`src/rtl/aidc_lite_comp_select_pkg.sv`:
```
// Shared definitions for the compressor-select block.
//   BUF_AW / LEN_W : default buffer address width and length field width
//   alg_e          : algorithm identifiers carried in sel_o and the header
//   state_e        : output-stream FSM states
package aidc_lite_comp_select_pkg;

  localparam int unsigned BUF_AW = 4;
  localparam int unsigned LEN_W  = 5;

  typedef enum logic [1:0] {
    ALG_SR   = 2'd0,
    ALG_ZRLE = 2'd1,
    ALG_BPC  = 2'd2,
    ALG_RAW  = 2'd3
  } alg_e;

  typedef enum logic [2:0] {
    ST_IDLE,
    ST_HDR,
    ST_FETCH,
    ST_LO,
    ST_HI
  } state_e;

endpackage

```
`src/rtl/aidc_lite_comp_select_argmin.sv`:
```
// Combinational 3-way selector: picks the shortest usable compressor output.
//   fail       : per-compressor unusable flag
//   len0..len2 : compressed lengths in 64-bit words
//   sel        : winning algorithm id (ALG_RAW when none is usable)
//   len        : winning length (0 when none is usable)
module aidc_lite_comp_select_argmin #(
  parameter int unsigned BUF_AW = aidc_lite_comp_select_pkg::BUF_AW,
  parameter int unsigned LEN_W  = aidc_lite_comp_select_pkg::LEN_W
) (
  input  logic [2:0]       fail,
  input  logic [LEN_W-1:0] len0,
  input  logic [LEN_W-1:0] len1,
  input  logic [LEN_W-1:0] len2,
  output logic [1:0]       sel,
  output logic [LEN_W-1:0] len
);
  import aidc_lite_comp_select_pkg::*;

  // An output that fills the whole buffer saves nothing; treat it as failed.
  localparam int unsigned MAX_LEN = 1 << BUF_AW;

  logic [2:0][LEN_W-1:0] lens;
  logic                  found;

  assign lens = {len2, len1, len0};

  // Strict '<' keeps the lowest index on ties.
  always_comb begin
    sel   = ALG_RAW;
    len   = '0;
    found = 1'b0;
    for (int unsigned n = 0; n < 3; n++) begin
      if (!fail[n] && (32'(lens[n]) < MAX_LEN) && (!found || (lens[n] < len))) begin
        found = 1'b1;
        sel   = 2'(n);
        len   = lens[n];
      end
    end
  end

endmodule

```
`src/rtl/aidc_lite_comp_select.sv`:
```
// Chooses the best of three compressor results for a 128-byte block and
// streams a header word followed by the chosen buffer as 32-bit words.
//   clk, rst_n           : clock, asynchronous active-low reset
//   sop_i                : start of block, clears all selection state
//   compN_done/fail/len  : per-compressor completion, failure and length
//   raddr_o              : read address shared by the three buffers
//   bufN_rdata_i         : buffer data for the previous cycle's raddr_o
//   ready_o/rden_i       : output word valid / consumer pop
//   rdata_o              : header then payload words (0 when not ready)
//   sel_o                : selected algorithm
//   busy_o               : block selected and not yet fully popped
module aidc_lite_comp_select #(
  parameter int unsigned BUF_AW = aidc_lite_comp_select_pkg::BUF_AW,
  parameter int unsigned LEN_W  = aidc_lite_comp_select_pkg::LEN_W
) (
  input  logic              clk,
  input  logic              rst_n,
  input  logic              sop_i,
  input  logic              comp0_done_i,
  input  logic              comp0_fail_i,
  input  logic [LEN_W-1:0]  comp0_len_i,
  input  logic              comp1_done_i,
  input  logic              comp1_fail_i,
  input  logic [LEN_W-1:0]  comp1_len_i,
  input  logic              comp2_done_i,
  input  logic              comp2_fail_i,
  input  logic [LEN_W-1:0]  comp2_len_i,
  output logic [BUF_AW-1:0] raddr_o,
  input  logic [63:0]       buf0_rdata_i,
  input  logic [63:0]       buf1_rdata_i,
  input  logic [63:0]       buf2_rdata_i,
  output logic              ready_o,
  input  logic              rden_i,
  output logic [31:0]       rdata_o,
  output logic [1:0]        sel_o,
  output logic              busy_o
);
  import aidc_lite_comp_select_pkg::*;

  state_e           state;
  logic             armed;
  logic [LEN_W-1:0] len_q;
  logic [1:0]       arg_sel;
  logic [LEN_W-1:0] arg_len;
  logic             all_done;
  logic             last_entry;
  logic [63:0]      buf_data;
  logic [31:0]      header;

  aidc_lite_comp_select_argmin #(
    .BUF_AW (BUF_AW),
    .LEN_W  (LEN_W)
  ) u_argmin (
    .fail ({comp2_fail_i, comp1_fail_i, comp0_fail_i}),
    .len0 (comp0_len_i),
    .len1 (comp1_len_i),
    .len2 (comp2_len_i),
    .sel  (arg_sel),
    .len  (arg_len)
  );

  assign all_done   = comp0_done_i & comp1_done_i & comp2_done_i;
  assign last_entry = (32'(raddr_o) + 32'd1) == 32'(len_q);

  always_comb begin
    case (sel_o)
      2'd0:    buf_data = buf0_rdata_i;
      2'd1:    buf_data = buf1_rdata_i;
      2'd2:    buf_data = buf2_rdata_i;
      default: buf_data = '0;
    endcase
  end

  always_comb begin
    header              = '0;
    header[31:30]       = sel_o;
    header[LEN_W-1:0]   = len_q;
  end

  // Payload comes straight from the buffer read port; the FETCH bubble gives
  // the buffer one cycle to present the entry at the new address.
  always_comb begin
    case (state)
      ST_HDR:  rdata_o = header;
      ST_LO:   rdata_o = buf_data[31:0];
      ST_HI:   rdata_o = buf_data[63:32];
      default: rdata_o = '0;
    endcase
  end

  // Done levels stay high after the block is streamed, so 'armed' limits
  // selection to once per sop_i (or reset).
  always_ff @(posedge clk or negedge rst_n) begin
    if (!rst_n) begin
      state   <= ST_IDLE;
      armed   <= 1'b1;
      len_q   <= '0;
      raddr_o <= '0;
      sel_o   <= '0;
      ready_o <= 1'b0;
      busy_o  <= 1'b0;
    end else if (sop_i) begin
      state   <= ST_IDLE;
      armed   <= 1'b1;
      len_q   <= '0;
      raddr_o <= '0;
      sel_o   <= '0;
      ready_o <= 1'b0;
      busy_o  <= 1'b0;
    end else begin
      case (state)
        ST_IDLE: begin
          if (armed && all_done) begin
            state   <= ST_HDR;
            armed   <= 1'b0;
            sel_o   <= arg_sel;
            len_q   <= arg_len;
            raddr_o <= '0;
            ready_o <= 1'b1;
            busy_o  <= 1'b1;
          end
        end
        ST_HDR: begin
          if (rden_i) begin
            ready_o <= 1'b0;
            if (len_q == '0) begin
              state  <= ST_IDLE;
              busy_o <= 1'b0;
            end else begin
              state <= ST_FETCH;
            end
          end
        end
        ST_FETCH: begin
          state   <= ST_LO;
          ready_o <= 1'b1;
        end
        ST_LO: begin
          if (rden_i) state <= ST_HI;
        end
        ST_HI: begin
          if (rden_i) begin
            ready_o <= 1'b0;
            if (last_entry) begin
              state  <= ST_IDLE;
              busy_o <= 1'b0;
            end else begin
              state   <= ST_FETCH;
              raddr_o <= raddr_o + 1'b1;
            end
          end
        end
        default: begin
          state   <= ST_IDLE;
          ready_o <= 1'b0;
          busy_o  <= 1'b0;
        end
      endcase
    end
  end

endmodule

```
`config.mk`:
```
export PLATFORM = ihp-sg13g2
export DESIGN_NAME = aidc_lite_comp_select
export DESIGN_NICKNAME = d
export VERILOG_FILES = /design/src/rtl/aidc_lite_comp_select_pkg.sv /design/src/rtl/aidc_lite_comp_select_argmin.sv /design/src/rtl/aidc_lite_comp_select.sv
export SDC_FILE = /design/constraint.sdc
export NUM_CORES = 1
export LEC_CHECK = 0
export ABC_AREA = 0
export BUFFER_PORTS_ARGS = -buffer_cell sg13g2_buf_2
export CELL_PAD_IN_SITES_DETAIL_PLACEMENT = 1
export CELL_PAD_IN_SITES_GLOBAL_PLACEMENT = 1
export CORE_AREA = 20 20 164 167
export CTS_BUF_LIST = sg13g2_buf_16
export DETAILED_ROUTE_END_ITERATION = 8
export DIE_AREA = 0 0 184 187
export PLACE_DENSITY_LB_ADDON = 0.1
export REMOVE_ABC_BUFFERS = 1
export SYNTH_ARGS = -nofsm -noshare
export SYNTH_HDL_FRONTEND = slang
export SYNTH_SLANG_ARGS = --single-unit
```
`constraint.sdc`:
```
create_clock -name clk -period 1.25 [get_ports clk]
set_input_delay 0.0625 -clock clk [delete_from_list [all_inputs] [get_ports clk]]
set_output_delay 0.0625 -clock clk [all_outputs]
set_load 0.01 [all_outputs]
```
==> metrics.cfg, run 1 <==
[grt]
antenna_found_initial=0
grtUsageTotal=0.0890
grt_pass1_vias=4708
grt_pass1_wl_um=34300
grt_overflow=0
grt_max_degree=9

[logic_synthesis]
yosysTopAreaCellShare=0.209
yosysTopAreaCell=mux2_1
avgSynthCellArea_sq_um=11.9
synth-seq-cells=16
yosysSeqAreaShare=0.143
syn_inst=461
synth_cell_types=32
synthTopCellsByArea=mux2_1 21%, a22oi_1 14%, dfrbpq_1 14%
ys.warnings.count=1
syn_area_sq_um=5460

[pwr]
p_leak_uw=0.728
vdd_drop_max_v=0.00320
power.density_nw_per_um2=364
power_uw=3150

[sta]
drv_fanout=0
rsz0062_at_grt=true
finalHoldViolations=0
holdWs_ns=0.102
slew-limit-headroom=0.898
slew_violations=0
period_share=0.944
worst_pin_slew_ns=0.255
final.setup_skew_ns=0.00195
fin_crit_ns=1.18
fmax_mhz=848
setup_viol_count_final=0

[clock_network]
cts_hold_buf=0
cts_root_buf=buf_16
cts_inserted_buffers=5
cts_tree=done
clock-sinks=16
clockBufferDepth=2
cts.clk_slew.worst_paths_ns=0.02
cts.htree.levels=2
clk_latency_ns=0.13

[critical_path]
worstSetupStartpointType=flop
worstPathArrival_ns=1.12
crit_required_ns=1.19
endpoint_kind=primary output
r2r_setup_slack_ns=0.12
critPathMaxFanout=8
crit_type=reg -> out

[final_layout]
area_delta_synth_final_pct=58.6
regArea_sq_um=795
fin_cells=767
final_common_cell=buf_2
final_util=0.420
layout.cells.most_common_list=274 x buf_2, 73 x a22oi_1, 63 x mux2_1
nets=986
multi_input_area_sq_um=4190
n_antenna_cell=0
final_area_sq_um=8670
drive_above_1_share=0.424
fill_cells=1614

[place]
gp_congestion=0.628
port_buffers=256
dpl_cell_area_sq_um=8080
place_hpwl_um=21300
placed_cells=749

[floorplanning]
dieArea_sq_um=34400
start_util=0.265
die_w_um=184
tap_cells=0
die_h_um=187
io_pins=257
coreArea_sq_um=20600
rows=38

[drt]
vias_per_cell=5.68
ant_nets=0
via_count=4355
drc=0
drt_iter0_drc=190
wl_um=24100
wl_per_cell_um=31.4
dr.pass1.iters=4

[status]
status=completed

[hold_path]
min_path_type=in -> reg

[job]
maxCapViolCount=0

-- Yosys cell counts --
library cell / number
a22oi_1: 73
mux2_1: 63
o21ai_1: 62
buf_1: 36
nand2b_1: 35
a21oi_1: 26
nand2_1: 25
nor2_1: 21
inv_1: 20
dfrbpq_1: 16
nor2b_1: 13
buf_2: 8
nand3_1: 8
and2_1: 7
a21o_1: 6
or2_1: 6
nand4_1: 5
a221oi_1: 4
buf_4: 4
a21o_2: 3
nand3b_1: 3
nor3_1: 3
nor4_1: 3
and3_1: 2
nor2_2: 2
and3_2: 1
and4_1: 1
buf_8: 1
nand2b_2: 1
or3_1: 1
xnor2_1: 1
xor2_1: 1
-- registers in the layout, indices dropped and copies added (netlist names) --
name and count:
len_q 4, raddr_o 4, state 3, sel_o 2, armed 1, busy_o 1, ready_o 1
-- what timing repair did --
action,4_1_cts,5_1_grt
setup endpoints to repair,28,43
gates resized for setup,24,36
pin swaps,0,17
setup buffers,0,13
-- cell families after synthesis --
family / synth area share
xor+xnor: 0.00531
simple gates: 0.222
buf+inv: 0.0960
compound gates: 0.324
mux: 0.209
flops: 0.143
-- metal layers --
metal	track usage	routed length, um	vias up
Metal5	0	0	-
Metal4	0	248	0
Metal3	0.145	11200	33
Metal2	0.221	12600	2016
Metal1	-	-	2306
-- worst paths after layout --
| kind | depth (start not counted) | startpoint | endpoint |
|---|---|---|---|
| worst min register to register | 2 | ready_o | ready_o |
| min in group asynchronous | 1 | rst_n | raddr_o[2] |
| max in group asynchronous | 2 | rst_n | sel_o[1] |
| worst max register to register | 7 | raddr_o[0] | state[1] |
| worst max-delay path | 7 | sel_o[0] | rdata_o[20] |
| worst min-delay path | 2 | sop_i | raddr_o[2] |
-- power by group --
group | internal (uW) | total [uW] | switching, uW
logic | 809 | 1570 | 759
registers | 773 | 812 | 39.5
clock network | 581 | 772 | 191
total | 2160 | 3150 | 990
-- metrics by stage --
stage	TNS (ns)	setup slack [ns]
after floorplan	-62.69	-1.93
after global placement	-0.0774	-0.0219
after detailed placement	-0.319	-0.0767
after CTS	-0.00198	-0.00145
after global routing	-0.00919	-0.00590
final	0	0.0703
-- cell type report --
type                       instances  share of cell area
clock buffer                       5              0.0262
inverter                          20              0.0132
multi-input combinational        376               0.483
sequential                        16              0.0917
timing repair buffer             350               0.386
-- critical path, stage by stage, from the launching register on --
cell	delay (ns)
dfrbpq_2	0.22
buf_8	0.10
buf_4	0.12
mux2_1	0.19
a22oi_1	0.09
nand2b_1	0.09
o21ai_1	0.06
buf_2	0.11
Note: power is estimated with default switching activity, not from simulation.
==> run 2: changes to the inputs <==
--- a/config.mk
+++ b/config.mk
@@ -9,10 +9,12 @@
 export BUFFER_PORTS_ARGS = -buffer_cell sg13g2_buf_2
 export CELL_PAD_IN_SITES_DETAIL_PLACEMENT = 1
 export CELL_PAD_IN_SITES_GLOBAL_PLACEMENT = 1
-export CORE_AREA = 20 20 164 167
+export CORE_AREA = 20 20 156 159
 export CTS_BUF_LIST = sg13g2_buf_16
+export CTS_CLUSTER_DIAMETER = 200
 export DETAILED_ROUTE_END_ITERATION = 8
-export DIE_AREA = 0 0 184 187
+export DIE_AREA = 0 0 176 179
+export GPL_TIMING_DRIVEN = 0
 export PLACE_DENSITY_LB_ADDON = 0.1
 export REMOVE_ABC_BUFFERS = 1
 export SYNTH_ARGS = -nofsm -noshare
==> constraint.sdc (replaced) <==
create_clock -name clk -period 1.15 [get_ports clk]
set_input_delay 0.0575 -clock clk [delete_from_list [all_inputs] [get_ports clk]]
set_output_delay 0.0575 -clock clk [all_outputs]
set_load 0.01 [all_outputs]
==> metrics.cfg, run 2 (synthesized netlist as in run 1, its figures left out) <==
[grt]
grt_pass1_wl_um=37600
grtUsageTotal=0.107
grt_max_degree=9
grt_overflow=0
grt_pass1_vias=4898
antenna_found_initial=0

[critical_path]
worstSetupStartpointType=flop
crit_slowest_cell=dfrbpq_2
crit_type=reg -> out
critPathMaxFanout=8
cp_cell_sequence=inv_8 -> buf_8 -> nor2_2 -> buf_2 -> buf_8 -> buf_16 -> a22oi_1 -> nand2b_1 -> o21ai_1 -> buf_2
crit-reg2reg-launch=state[0]
r2r_setup_slack_ns=-0.05
r2r-end=raddr_o[3]
critical_path_buf_inv_count=6
endpoint_kind=primary output
crit_required_ns=1.09
ff2ff_path_depth=10
cp_top_family=buffers and inverters
worstPathArrival_ns=1.19
startpoint=sel_o[1]
max_stage_delay_ns=0.22

[floorplanning]
io_pins=257
rows=36
coreArea_sq_um=18500
tap_cells=0
die_h_um=179
die_w_um=176
start_util=0.296
dieArea_sq_um=31500

[final_layout]
final_common_cell=buf_2
regArea_sq_um=802
fill_cells=1436
area_delta_synth_final_pct=71.5
nets=1017
largest_registers=len_q x4, raddr_o x4, state x3
n_antenna_cell=0
layout.cells.most_common_list=266 x buf_2, 78 x buf_1, 73 x a22oi_1
multi_input_area_sq_um=4240
drive_above_1_share=0.435

[pwr]
p_comb_frac=0.540
clkPwrFrac=0.224
p_leak_uw=0.559
swShare=0.314
vdd_drop_max_v=0.00566
power.density_nw_per_um2=395
p_int_uw=2540
pwr-share-seq=0.236
p_sw_uw=1160

[drt]
wl_metal4_um=522
metal3_length_um=11800
metal2_length_um=13900
ant_nets=0
wl_um=26200
via_count=4618
vias_per_cell=5.79
wl_per_cell_um=32.8
dr.pass1.iters=4
drt_iter0_drc=245
drc=0

[sta]
worst_slack_ns=-0.102
slew-limit-headroom=0.898
final.setup_skew_ns=0.00135
drv_fanout=0
worst_pin_slew_ns=0.257
fmax_mhz=799
rsz0062_at_grt=true
finalHoldViolations=0
fin_crit_ns=1.25
setup_viol_count_final=33
period_share=1.09
slew_violations=0
holdWs_ns=0.104

[hold_path]
hold_depth=2
hold_path_end=raddr_o[2]
hp-start=sop_i
min_path_type=in -> reg

[clock_network]
clk_latency_ns=0.13
cts.clk_slew.worst_paths_ns=0.02
clock-sinks=16
cts.htree.levels=2
cts_root_buf=buf_16
cts_inserted_buffers=5
cts_tree=done
clockBufferDepth=2

[status]
violations=negative setup slack
status=complete, but fails checks

[place]
dp_slack_ns=-0.675
place_hpwl_um=21300
gp_congestion=0.630
port_buffers=256

[job]
maxCapViolCount=0

run 2: cell count changes in the layout (fill, tap and decap cells not counted), moves of 2 or more:
cell      change
dfrbpq_1      -4
a21oi_2       +4
buf_4         -2
nand2_1       -3
nand2_2       +3
buf_8         +6
buf_16        +9
buf_2         -8
buf_1        +26
dfrbpq_2      +4
a21oi_1       -4
run 2: timing repair:
action / in CTS / in global routing
gates resized for setup: 124 / 20
pin swaps: 67 / 28
setup buffers: 51 / 27
hold buffers: 0 / 0
endpoints found under the setup margin: 44 / 46
run 2: how the worst max path moves through the flow:
stage	to	cells past startpoint	slack (ns)
4_1_cts	rdata_o[9]	11	-0.13
3_3_place_gp	rdata_o[0]	6	-3.45
3_5_place_dp	rdata_o[11]	11	-0.68
6_report	rdata_o[16]	10	-0.10
5_1_grt	rdata_o[17]	10	-0.18
2_1_floorplan	rdata_o[0]	5	-2.03
run 2: worst reg2reg max path, stage delays in order, from the launching register on:
cell      delay [ns]
dfrbpq_2        0.20
nand2b_2        0.13
nor2_2          0.07
buf_8           0.09
buf_16          0.07
nand2_2         0.05
a221oi_1        0.11
nor2_2          0.11
buf_1           0.08
o21ai_1         0.08
a21oi_1         0.08
run 2: per-stage QoR:
stage                     total power [uW]   util  area, sq um  setup TNS, ns  cells
after floorplan                       1700      -         5050         -66.64    412
after global placement                2360  0.399         7370        -115.56    668
after detailed placement              2400  0.419         7750         -23.09    720
after CTS                             3610  0.492         9100          -2.73    774
after global routing                  3900  0.507         9370          -5.29    798
final                                 3700  0.507         9370          -1.63    798
run 2: power by group through the flow:
| stage | registers [uW] | clock network [uW] | logic [uW] |
|---|---|---|---|
| after global placement | 939 | 0 | 1420 |
| after floorplan | 916 | 0 | 781 |
| after detailed placement | 869 | 0 | 1530 |
| after CTS | 869 | 838 | 1900 |
| final | 874 | 828 | 2000 |
| after global routing | 880 | 865 | 2150 |
run 2: cell type report:
class	count	share of cell area
multi-input combinational	376	0.453
timing repair buffer	381	0.425
sequential	16	0.0856
clock buffer	5	0.0242
inverter	20	0.0132
run 2: per-layer routing:
layer | global-route usage | vias to the layer above | part of all wire
Metal1 | - | 2382 | -
Metal2 | 0.274 | 2150 | 0.53
Metal3 | 0.167 | 86 | 0.45
Metal4 | 0 | 0 | 0.020
Metal5 | 0 | - | 0
==> run 3: changes to the inputs <==
--- a/config.mk
+++ b/config.mk
@@ -16,7 +16,6 @@
 export DIE_AREA = 0 0 176 179
 export GPL_TIMING_DRIVEN = 0
 export PLACE_DENSITY_LB_ADDON = 0.1
-export REMOVE_ABC_BUFFERS = 1
 export SYNTH_ARGS = -nofsm -noshare
 export SYNTH_HDL_FRONTEND = slang
 export SYNTH_SLANG_ARGS = --single-unit
==> metrics.cfg, run 3 (synthesized netlist as in run 1, its figures left out) <==
[clock_network]
clockBufferDepth=2
cts.htree.levels=2
cts_tree=done
cts.clk_slew.worst_paths_ns=0.02
clk_latency_ns=0.13
clock-sinks=16
cts_inserted_buffers=5
cts_root_buf=buf_16

[final_layout]
final_common_cell=buf_2
final_area_sq_um=9860
nets=1023
n_antenna_cell=0
largest_registers=len_q x4, raddr_o x4, state x3
area_delta_synth_final_pct=80.4
final_util=0.533
layout.cells.most_common_list=273 x buf_2, 73 x a22oi_1, 63 x mux2_1
drive_above_1_share=0.471

[drt]
wl_um=27500
drt_iter0_drc=260
drc=0
wl_metal4_um=518
ant_nets=0
wl_per_cell_um=34.2
metal2_length_um=14600
dr.pass1.iters=4
metal3_length_um=12400
via_count=4773
vias_per_cell=5.94

[critical_path]
max_stage_delay_ns=0.18
critPathMaxFanout=8
worstSetupStartpointType=flop
cp_top_family=buffers and inverters
endpoint_kind=primary output
worstPathArrival_ns=1.20
cp_cell_sequence=buf_1 -> nor2_2 -> buf_8 -> buf_16 -> buf_16 -> buf_8 -> buf_16 -> a22oi_1 -> o21ai_1 -> buf_2
critical_path_buf_inv_count=7
crit_slowest_cell=dfrbpq_2
crit_path_frequent_cell=buf_16
crit_type=reg -> out
crit_required_ns=1.09

[pwr]
power.density_nw_per_um2=388
p_leak_uw=0.552
vdd_drop_max_v=0.0108

[floorplanning]
coreArea_sq_um=18500
io_pins=257
tap_cells=0
die_w_um=176
die_h_um=179
dieArea_sq_um=31500
rows=36
start_util=0.296

[sta]
finalHoldViolations=0
worst_pin_slew_ns=0.245
slew_violations=0
slew-limit-headroom=0.902
setup_viol_count_final=39
holdWs_ns=0.146
rsz0062_at_grt=true
drv_fanout=0
fmax_mhz=794
period_share=1.10
final.setup_skew_ns=0.00119
fin_crit_ns=1.26
worst_slack_ns=-0.109

[place]
gp_congestion=0.617
place_hpwl_um=22300
dpl_cell_area_sq_um=8020
port_buffers=254

[grt]
grtUsageTotal=0.111
grt_pass1_vias=4896
grt_overflow=0
grt_pass1_wl_um=38400
antenna_found_initial=0
grt_max_degree=9

[status]
violations=negative setup slack
status=complete, but fails checks

[hold_path]
min_path_type=in -> reg

[job]
maxCapViolCount=0

[logic_synthesis]
synth_fp_nets=678

==> run 3: cell types whose count changed in the layout (fill, tap and decap cells not counted), sizes merged <==
cell,previous run,this run
buf,386,392
==> run 3: cell type report <==
| class | instances | area, sq um |
|---|---|---|
| Fill cell | 1370 | 8630 |
| Sequential cell | 16 | 802 |
| Buffer | 36 | 579 |
| Multi-Input combinational cell | 376 | 4280 |
| Clock buffer | 5 | 227 |
| Inverter | 20 | 123 |
| Timing Repair Buffer | 351 | 3850 |
==> run 3: through the flow <==
stage | setup TNS, ns | total power, uW | cells | setup WS [ns]
floorplan | -0.121 | 1730 | 461 | -0.0273
global placement | -10.77 | 2380 | 715 | -0.401
detailed placement | -28.75 | 2470 | 749 | -0.928
CTS | -2.87 | 3770 | 792 | -0.123
global route | -5.36 | 4020 | 804 | -0.183
finish | -2.18 | 3830 | 804 | -0.109
==> run 3: metal layers <==
| metal | vias to the layer above | global-route usage | share of wire |
|---|---|---|---|
| Metal5 | - | 0 | 0 |
| Metal4 | 0 | 0 | 0.019 |
| Metal3 | 79 | 0.173 | 0.45 |
| Metal2 | 2308 | 0.284 | 0.53 |
| Metal1 | 2386 | - | - |
==> run 3: report_power, final <==
group          switching (uW)  internal, uW
registers                36.2           840
clock network             206           631
logic                     969          1150
==> run 3: final timing paths <==
kind | startpoint | end | slack, ns | cells past startpoint
worst min-delay path | comp2_len_i[0] | len_q[0] | 0.15 | 3
min in group asynchronous | rst_n | raddr_o[3] | 0.37 | 2
worst min register to register | ready_o | ready_o | 0.29 | 2
max in group asynchronous | rst_n | state[1] | 0.75 | 2
worst max-delay path | sel_o[0] | rdata_o[17] | -0.11 | 10
worst max register to register | state[2] | len_q[2] | -0.04 | 9
==> run 3: worst register-to-register path, delay by kind of cell, from the launching register on <==
family        cells  stage delay, ns
buf+inv           3            0.30
flops             1            0.20
simple gates      6            0.56
==> run 3: what timing repair did <==
action                     in CTS  in global routing
setup endpoints to repair      44                 45
gates resized for setup       178                 20
pin swaps                      63                 56
setup buffers                  49                 20
hold buffers                    0                  0
